## src/rtl/ref_fetch_addr_gen_pkg.sv

```systemverilog
// Shared types and constants for the reference-fetch address generator.
package ref_fetch_addr_gen_pkg;

    localparam int COORD_W      = 16;
    localparam int BLK_SIZE_DEF = 4;
    localparam int TAPS_DEF     = 8;

    typedef enum logic [1:0] {
        ST_IDLE  = 2'd0,
        ST_ISSUE = 2'd1,
        ST_DONE  = 2'd2
    } fetch_state_t;

    function automatic logic [COORD_W-1:0] sext15(input logic [14:0] v);
        return {{(COORD_W-15){v[14]}}, v};
    endfunction

endpackage

```

## src/rtl/ref_fetch_addr_gen_window_calc.sv

```systemverilog
// Combinational reference window: top-left corner, row length and row count.
module ref_window_calc
    import ref_fetch_addr_gen_pkg::*;
#(
    parameter int BLK_SIZE = BLK_SIZE_DEF,
    parameter int TAPS     = TAPS_DEF
) (
    input  logic [7:0]         i_blk_x,
    input  logic [7:0]         i_blk_y,
    input  logic [14:0]        i_mv_x_int,
    input  logic [14:0]        i_mv_y_int,
    input  logic               i_interp_x,
    input  logic               i_interp_y,
    output logic [COORD_W-1:0] o_base_x,
    output logic [COORD_W-1:0] o_base_y,
    output logic [3:0]         o_len,
    output logic [3:0]         o_nrows
);

    localparam logic [COORD_W-1:0] MARGIN   = COORD_W'(TAPS/2 - 1);
    localparam logic [3:0]         SPAN_NOF = 4'(BLK_SIZE);
    localparam logic [3:0]         SPAN_FLT = 4'(BLK_SIZE + TAPS - 1);

    logic [COORD_W-1:0] w_margin_x, w_margin_y;

    assign w_margin_x = i_interp_x ? MARGIN : '0;
    assign w_margin_y = i_interp_y ? MARGIN : '0;

    // Modulo-2^16 arithmetic; out-of-range windows simply wrap.
    assign o_base_x = {{(COORD_W-8){1'b0}}, i_blk_x} + sext15(i_mv_x_int) - w_margin_x;
    assign o_base_y = {{(COORD_W-8){1'b0}}, i_blk_y} + sext15(i_mv_y_int) - w_margin_y;
    assign o_len    = i_interp_x ? SPAN_FLT : SPAN_NOF;
    assign o_nrows  = i_interp_y ? SPAN_FLT : SPAN_NOF;

endmodule

```

## src/rtl/ref_fetch_addr_gen.sv

```systemverilog
// Turns one motion vector into a burst of row-read requests covering the
// filter support window of a sub-block.
module ref_fetch_addr_gen
    import ref_fetch_addr_gen_pkg::*;
#(
    parameter int BLK_SIZE = BLK_SIZE_DEF,
    parameter int TAPS     = TAPS_DEF
) (
    input  logic                CLK,
    input  logic                RST,
    input  logic                MV_VALID,
    output logic                MV_READY,
    input  logic [14:0]         MV_X_INT,
    input  logic [14:0]         MV_Y_INT,
    input  logic [3:0]          MV_X_FRAC,
    input  logic [3:0]          MV_Y_FRAC,
    input  logic                INTERP_X,
    input  logic                INTERP_Y,
    input  logic [7:0]          BLK_X,
    input  logic [7:0]          BLK_Y,
    output logic                RD_VALID,
    input  logic                RD_READY,
    output logic [COORD_W-1:0]  RD_X,
    output logic [COORD_W-1:0]  RD_Y,
    output logic [3:0]          RD_LEN,
    output logic [3:0]          FILT_X_FRAC,
    output logic [3:0]          FILT_Y_FRAC,
    output logic                FETCH_DONE
);

    fetch_state_t       r_state, w_state_nxt;
    logic [COORD_W-1:0] r_base_x, r_base_y;
    logic [3:0]         r_len, r_nrows, r_row;
    logic [3:0]         r_fx, r_fy;

    logic [COORD_W-1:0] w_base_x, w_base_y;
    logic [3:0]         w_len, w_nrows;
    logic               w_capture, w_row_acc;

    ref_window_calc #(
        .BLK_SIZE (BLK_SIZE),
        .TAPS     (TAPS)
    ) u_window (
        .i_blk_x    (BLK_X),
        .i_blk_y    (BLK_Y),
        .i_mv_x_int (MV_X_INT),
        .i_mv_y_int (MV_Y_INT),
        .i_interp_x (INTERP_X),
        .i_interp_y (INTERP_Y),
        .o_base_x   (w_base_x),
        .o_base_y   (w_base_y),
        .o_len      (w_len),
        .o_nrows    (w_nrows)
    );

    always_comb begin
        w_state_nxt = r_state;
        MV_READY    = 1'b0;
        RD_VALID    = 1'b0;
        FETCH_DONE  = 1'b0;
        w_capture   = 1'b0;
        w_row_acc   = 1'b0;
        case (r_state)
            ST_IDLE: begin
                MV_READY = 1'b1;
                if (MV_VALID) begin
                    w_capture   = 1'b1;
                    w_state_nxt = ST_ISSUE;
                end
            end
            ST_ISSUE: begin
                RD_VALID = 1'b1;
                if (RD_READY) begin
                    w_row_acc = 1'b1;
                    if (r_row == r_nrows - 4'd1)
                        w_state_nxt = ST_DONE;
                end
            end
            ST_DONE: begin
                FETCH_DONE  = 1'b1;
                w_state_nxt = ST_IDLE;
            end
            default: w_state_nxt = ST_IDLE;
        endcase
    end

    always_ff @(posedge CLK) begin
        if (RST) begin
            r_state  <= ST_IDLE;
            r_base_x <= '0;
            r_base_y <= '0;
            r_len    <= '0;
            r_nrows  <= '0;
            r_row    <= '0;
            r_fx     <= '0;
            r_fy     <= '0;
        end else begin
            r_state <= w_state_nxt;
            if (w_capture) begin
                r_base_x <= w_base_x;
                r_base_y <= w_base_y;
                r_len    <= w_len;
                r_nrows  <= w_nrows;
                r_row    <= '0;
                r_fx     <= MV_X_FRAC;
                r_fy     <= MV_Y_FRAC;
            end else if (w_row_acc) begin
                r_row <= r_row + 4'd1;
            end
        end
    end

    // Address only advances on handshake, so it is stable across stalls.
    assign RD_X        = r_base_x;
    assign RD_Y        = r_base_y + {{(COORD_W-4){1'b0}}, r_row};
    assign RD_LEN      = r_len;
    assign FILT_X_FRAC = r_fx;
    assign FILT_Y_FRAC = r_fy;

endmodule

```

## config.mk

```make
export PLATFORM = ihp-sg13g2
export DESIGN_NAME = ref_fetch_addr_gen
export DESIGN_NICKNAME = d
export VERILOG_FILES = /design/src/rtl/ref_fetch_addr_gen_pkg.sv /design/src/rtl/ref_fetch_addr_gen_window_calc.sv /design/src/rtl/ref_fetch_addr_gen.sv
export SDC_FILE = /design/constraint.sdc
export NUM_CORES = 1
export LEC_CHECK = 0
export ABC_AREA = 0
export BUFFER_PORTS_ARGS = -buffer_cell sg13g2_buf_2
export CORE_MARGIN = 20
export CORE_UTILIZATION = 60
export DETAILED_ROUTE_END_ITERATION = 10
export PLACE_DENSITY = 0.84
export SLEW_MARGIN = 30
export SYNTH_ARGS = -nofsm -noshare
export SYNTH_HDL_FRONTEND = slang
export SYNTH_SLANG_ARGS = --single-unit
```

## constraint.sdc

```tcl
create_clock -name CLK -period 3.2 [get_ports CLK]
set_input_delay 0.32 -clock CLK [delete_from_list [all_inputs] [get_ports CLK]]
set_output_delay 0.32 -clock CLK [all_outputs]
set_load 0.03 [all_outputs]
```

==> run summary, run 1 <==
FF-to-FF End: r_base_y[11]
utilization after layout: 72.4%
XOR/XNOR Fraction of Synth Area: 11.9%
VDD IR max: 3.52 mV
antenna violations before repair: 0
simple-gate portion of the synthesized area: 32.8%
Initial Utilization: 61.8%
clk_skew: 0.00921 ns
Post-Syn Area: 7570 um2
Reg2Reg Setup Slack: 1.83 ns
routability cong.: 0.542
CTS H-tree depth: 3
setup violators final: 0
worst setup path start: r_row[1]
post-layout min period: 2.28 ns
synth top area cells: dfrbpq_1 (32%), nand2_1 (7.7%), xnor2_1 (7.3%)
dpl hpwl: 13.0 mm
Mean Syn Cell Area: 12.9 um2
Vias/cell: 5.84
post-synthesis mux area share: 1.68%
switching part of the total: 24.6%
Syn-to-layout area delta: 17.2%
largest net degree at the start of global routing: 9
Hold Fails Final Rpt: 0
Slew HR: 85.3%
sequential share of the synthesized area: 32.3%
CTS sink cnt: 50
max-fanout violation count: 0
Fmax: 0.439 GHz
drt pass-1 iters: 5
vias in the first global route: 4285
nets: 793
final worst-path cycle share: 71.2%
CTS clk-pin slew, worst paths: 0.05 ns
logic gate share of total power: 23.1%
Clock Path Buffers: 2
GRT Total Usage: 9.25%
drt wl/cell: 21.2 um
Internal Power: 0.00115 W
Tapcells: 0
Detail Route Antenna Nets: 0
Pins Over Slew Limit: 0
Leak: 247 nW
Worst-Skew Late Latency: 0.23 ns
die width: 152 um
WS Path Type: reg -> out
Worst Hold Class: in -> reg
Gate Count Post-Synth: 587
Worst Path Arrival: 1.96 ns
CP Data Required Time: 2.88 ns
share of layout cells above drive strength 1: 16.1%
top cell type's share of synthesized area: 32.3%
pwr/cell area: 171 nW/um2
global route total overflow: 0
Setup TNS: 0 ns
Reg2Reg Launch Point: r_state[1]
Slew @ Worst Pin: 0.369 ns
Reg power frac: 60.5%
cell row count: 29
main combinational cell family by area after synthesis: simple AND/OR/NAND/NOR gates
DIE AREA: 23200 um2
Ys Warns: 1
Ports: 107
CP endpoint: RD_Y[15]
CTS tree: done
postcts setup bufs: 0
clock share of power: 16.3%
Cell variety after synth: 33
total number of vias: 4304
type of destination of the critical path: primary output
Max-Cap Viols: 0
Synth Register Bits: 50
hold-fix buffers at CTS: 0
first-pass GRT wire length: 25.6 mm
Resized cells post-CTS: 0
DRC viols: 0
port bufs: 106
die height: 152 um
final wirelength: 15.6 mm
most frequent cells in the layout: buf_2 (106), nand2_1 (80), nor2_1 (66)
n_diodes: 0
commonest non-fill, non-tap cell in the layout: buf_2
Critical Path Start Type: flop
switching power: 0.000374 W
CTS buffer count: 9
largest area contributor in the netlist: dfrbpq_1
compound-gate portion of the synthesized area: 15.2%
Root Driver: buf_4
core box area: 12300 um2
cell count of the worst reg-to-reg path: 7
outcome: finished clean
RSZ-0062 raised after global routing: false
Max Fanout on Critical Path: 7
DRT iter0 DRCs: 286
## power groups by stage
stage / sequential, W / combinational (W) / clock (W)
after floorplan: 0.000948 / 0.000225 / 0
after global placement: 0.000931 / 0.000339 / 0
after detailed placement: 0.000933 / 0.000348 / 0
after CTS: 0.000921 / 0.000350 / 0.000259
after global routing: 0.000923 / 0.000389 / 0.000285
final: 0.000921 / 0.000352 / 0.000248
## worst min path at each step
stage	end	depth (start not counted)	from	slack, ns
after CTS	FILT_Y_FRAC[1]	3	MV_Y_FRAC[1]	0.24
after detailed placement	RD_X[15]	2	RD_X[15]	0.28
after global placement	RD_X[11]	2	RD_X[11]	0.28
final	FILT_X_FRAC[3]	3	MV_X_FRAC[3]	0.26
after global routing	FILT_Y_FRAC[2]	3	MV_Y_FRAC[2]	0.23
after floorplan	r_nrows[1]	2	r_nrows[1]	0.29
## critical path, cell delays in order, from the launching register on
cell,delay [ns]
dfrbpq_1,0.27
a22oi_1,0.11
nor3_1,0.18
o21ai_1,0.10
a21oi_1,0.20
and4_1,0.24
and4_1,0.21
and3_1,0.15
nand2_1,0.07
xnor2_1,0.09
buf_2,0.11
## cell families (layout without fill, tap and decap cells)
logic type / count (synthesis) / after routing
buffers and inverters: 62 / 163
multiplexers: 7 / 7
other: 1 / 50
flip-flops: 50 / 50
AO/OA/AOI/OAI: 119 / 119
XOR/XNOR: 62 / 62
AND/OR/NAND/NOR: 286 / 286
## metal layers
layer	track usage, %	wire length [um]	vias to the layer above
Metal1	-	-	2265
Metal3	13.0	6250	124
Metal4	0.0787	535	2
Metal5	0	7	-
Metal2	25.4	8840	1913
## registers in the layout, summed over array words and instances, names as in the netlist
signal       count
r_state          2
r_base_y        16
FILT_Y_FRAC      4
FILT_X_FRAC      4
r_row            4
RD_LEN           2
r_nrows          2
RD_X            16
## synth_stat cells (all sizes together)
cell type	n
and3	8
o21ai	43
nor2b	12
mux2	7
and4	5
tiehi	1
nor4	9
or2	9
and2	20
nand3b	6
nor3	24
nand2	81
xnor2	38
or4	2
a21oi	55
nand4	8
nor2	66
nand2b	8
a22oi	11
dfrbpq	50
buf	46
nand3	20
a21o	5
inv	16
or3	8
a221oi	5
xor2	24
## layout make-up
class | count | area (um2)
clock buffers | 9 | 131
clock inverters | 6 | 32.7
fillers | 652 | 3390
inverters | 16 | 87.1
multi-input cells | 474 | 4660
flip-flops and latches | 50 | 2450
tie cells | 50 | 363
repair buffers | 132 | 1150
## stage by stage
stage                     setup slack (ns)  hold slack [ns]  std cells  power [W]  cell area, um2
after detailed placement              1.08            0.281        722    0.00128            8710
after global placement                1.23            0.277        722    0.00127            8710
after global routing                 0.723            0.231        737    0.00160            8870
after CTS                            0.902            0.238        737    0.00153            8870
after floorplan                       1.23            0.289        636    0.00117            7930
final                                0.923            0.256        737    0.00152            8870
(Power assumes the default switching activity.)
==> run 2: changes to the inputs <==
ABC_AREA = 1   (was 0)
CORE_UTILIZATION = 55   (was 60)
PLACE_DENSITY = 0.8   (was 0.84)
clock period = 2.17 ns   (was 3.2 ns; I/O delays follow)
==> run 2 against run 1 <==
  * The flow now finishes with violations (negative setup slack)
  * Cell count shrank 2.3%
  * Worst hold slack lost 0.12 ns
  * Critical endpoint unchanged
  * Core utilization shrank 0.33 points
  * Synthesized area shrank 13%
  * Die area shrank 3.5%
  * Critical path depth grew 10
  * Synthesized cell count shrank 12%
  * Sequential cell count is the same
  * Global-route usage shrank 0.62 points
==> run summary, run 2 <==
GRT Total Usage: 8.63% (-0.62 points)
count leader, synth: nand2_1
CTS buffer count: 9 (unchanged)
Post-Syn Area: 6610 um2 (-13%)
Gate Count Post-Synth: 514 (-12%)
global route total overflow: 0 (unchanged)
share of layout cells above drive strength 1: 22.1% (+5.9 points)
most frequent cells in the layout: buf_2 (112), nand2_1 (81), inv_1 (77)
Internal Power: 0.00172 W (+50%)
drt wl/cell: 19.6 um (-7.6%)
Pins Over Slew Limit: 0 (unchanged)
Ports: 107 (unchanged)
setup violators final: 4 (+4)
Initial Utilization: 57.1% (-4.7 points)
Cell variety after synth: 26 (-21%)
clk_skew: 0.00492 ns (-0.00429 ns)
RSZ-0062 raised after global routing: true
antenna violations before repair: 0 (unchanged)
WS Path Type: reg -> out
switching power: 0.000594 W (+59%)
final worst-path cycle share: 104%
Metal2 Routed Length: 8.63 mm (-2.4%)
final-layout fill cell count: 616 (-5.5%)
Synth Register Bits: 50 (unchanged)
Root Driver: buf_4
Max-Cap Viols: 0 (unchanged)
placed cell count: 671 (-7.1%)
post-layout min period: 2.25 ns
Fmax: 0.445 GHz
CTS sink cnt: 50 (unchanged)
DRC viols: 0 (unchanged)
Critical Path Start Type: flop
commonest non-fill, non-tap cell in the layout: buf_2
port bufs: 106 (unchanged)
final std cells w/o fill: 720 (-2.3%)
largest area contributor in the netlist: dfrbpq_1
Worst Hold Class: in -> reg
Mean Syn Cell Area: 12.9 um2 (-0.27%)
Max Fanout on Critical Path: 2 (-5)
top cell type's share of synthesized area: 37.0% (+4.7 points)
top cells by count, synth: nand2_1 (83), inv_1 (71), o21ai_1 (61)
cell row count: 28 (-3.4%)
CTS H-tree depth: 3 (unchanged)
Detail Route Antenna Nets: 0 (unchanged)
Slew HR: 89.1% (+3.8 points)
die height: 150 um (-1.8%)
CTS tree: done
Syn-to-layout area delta: 26.2%
routability cong.: 0.520 (-4.1%)
Leak: 240 nW (-2.6%)
violated checks: negative setup slack
max-fanout violation count: 0 (unchanged)
largest net degree at the start of global routing: 9 (unchanged)
Setup WS pre-CTS: -0.0145 ns (-1.09 ns)
dpl hpwl: 11.6 mm (-11%)
switching part of the total: 25.7% (+1.1 points)
Metal4 routed WL: 281 um (-47%)
nets: 776 (-2.1%)
Metal3 wire length: 5.20 mm (-17%)
core box area: 11600 um2 (-5.5%)
die width: 150 um (-1.8%)
Reg power frac: 59.5% (-1.0 points)
Setup WS post-layout: -0.0791 ns (-1.00 ns)
final wirelength: 14.1 mm (-9.7%)
Ys Warns: 1 (unchanged)
Worst-Skew Late Latency: 0.23 ns (about the same)
n_diodes: 0 (unchanged)
vias in the first global route: 3648 (-15%)
logic gate share of total power: 24.2% (+1.1 points)
sequential share of the synthesized area: 37.0% (+4.7 points)
total number of vias: 3629 (-16%)
Vias/cell: 5.04 (-14%)
clock share of power: 16.2% (about the same)
DRT iter0 DRCs: 129 (-55%)
synth top area cells: dfrbpq_1 (37%), nand2_1 (9.1%), xnor2_1 (8.6%)
DIE AREA: 22400 um2 (-3.5%)
Clock Path Buffers: 2 (unchanged)
Main synth FF type: dfrbpq_1
drt pass-1 iters: 4 (-1)
Slew @ Worst Pin: 0.273 ns (-0.0959 ns)
first-pass GRT wire length: 22.0 mm (-14%)
utilization after layout: 72.1% (-0.33 points)
Hold Fails Final Rpt: 0 (unchanged)
VDD IR max: 4.53 mV (+29%)
pwr/cell area: 277 nW/um2 (+62%)
CTS clk-pin slew, worst paths: 0.05 ns (about the same)
Worst Path Arrival: 2.03 ns (+0.07 ns)
CP Data Required Time: 1.95 ns (-0.93 ns)
outcome: finished with violations
Tapcells: 0 (unchanged)
type of destination of the critical path: primary output
run 2: cell count changes after synthesis, sizes merged, moves of 9 or more:
| cell | delta |
|---|---|
| inv | +57 |
| nand3 | +11 |
| o21ai | +18 |
| nor3 | -19 |
| and2 | -20 |
| nor2 | -16 |
| nand2 | +27 |
| buf | -34 |
| a22oi | -9 |
| a21oi | -26 |
run 2: per-stage QoR:
| step | hold slack [ns] | instance area, um2 | TNS [ns] | total power [W] |
|---|---|---|---|---|
| final | 0.140 | 8350 | -0.184 | 0.00232 |
| after global routing | 0.132 | 8350 | -0.948 | 0.00242 |
| after CTS | 0.130 | 8310 | 0 | 0.00232 |
| after detailed placement | 0.282 | 7910 | -0.0145 | 0.00194 |
| after global placement | 0.277 | 7910 | 0 | 0.00192 |
| after floorplan | 0.263 | 6970 | 0 | 0.00176 |
run 2: cell type report:
class / count / area [um2] / area share [%]
repair buffers: 154 / 1320 / 15.8
flip-flops and latches: 50 / 2450 / 29.4
clock buffers: 9 / 131 / 1.57
clock inverters: 6 / 32.7 / 0.391
tie cells: 50 / 363 / 4.35
multi-input cells: 378 / 3640 / 43.7
inverters: 73 / 401 / 4.80
run 2: worst paths after layout:
kind / startpoint / endpoint / cells after the start / slack [ns]
worst max-delay path: r_base_y[1] / RD_Y[15] / 20 / -0.08
worst min-delay path: RST / r_state[1] / 2 / 0.14
worst max register to register: r_state[1] / r_row[1] / 7 / 0.81
worst min register to register: FILT_Y_FRAC[3] / FILT_Y_FRAC[3] / 2 / 0.29
run 2: logic make-up (layout without fill, tap and decap cells):
logic type / after synthesis / after routing / synth area share, %
other: 1 / 50 / 0.110
buffers and inverters: 85 / 242 / 7.98
AO/OA/AOI/OAI: 97 / 97 / 13.7
AND/OR/NAND/NOR: 218 / 218 / 27.3
flip-flops: 50 / 50 / 37.0
XOR/XNOR: 63 / 63 / 13.8
run 2: power groups by stage:
stage | Clock, W | Combinational [W] | Sequential (W)
after floorplan | 0 | 0.000330 | 0.00143
after global placement | 0 | 0.000530 | 0.00139
after detailed placement | 0 | 0.000542 | 0.00140
after CTS | 0.000385 | 0.000560 | 0.00138
after global routing | 0.000416 | 0.000622 | 0.00138
final | 0.000375 | 0.000561 | 0.00138
run 2: per-layer routing:
layer	part of all wire [%]	vias up	global-route usage, %
Metal1	-	2026	-
Metal4	2.0	0	0
Metal2	61	1549	24.4
Metal5	0	-	0
Metal3	37	54	11.7
run 2: critical path, cell delays in order, from the launching register on:
cell	delay, ns
dfrbpq_2	0.20
xor2_1	0.13
nand2b_1	0.10
o21ai_1	0.08
nand2_1	0.09
o21ai_1	0.06
nand2_1	0.07
o21ai_1	0.07
nand2_2	0.08
nor2_2	0.08
nand2_2	0.07
nor2b_2	0.07
nand2_2	0.06
nor2_2	0.08
nand2_2	0.07
nor2b_2	0.08
nand2_2	0.07
nor2b_2	0.08
nand2_2	0.05
xnor2_1	0.09
buf_2	0.12
run 2: repair_timing:
action,CTS,global route
gates resized for setup,6,6
endpoints found under the setup margin,5,7
pin swaps,4,5
setup buffers,32,5
hold buffers,0,0
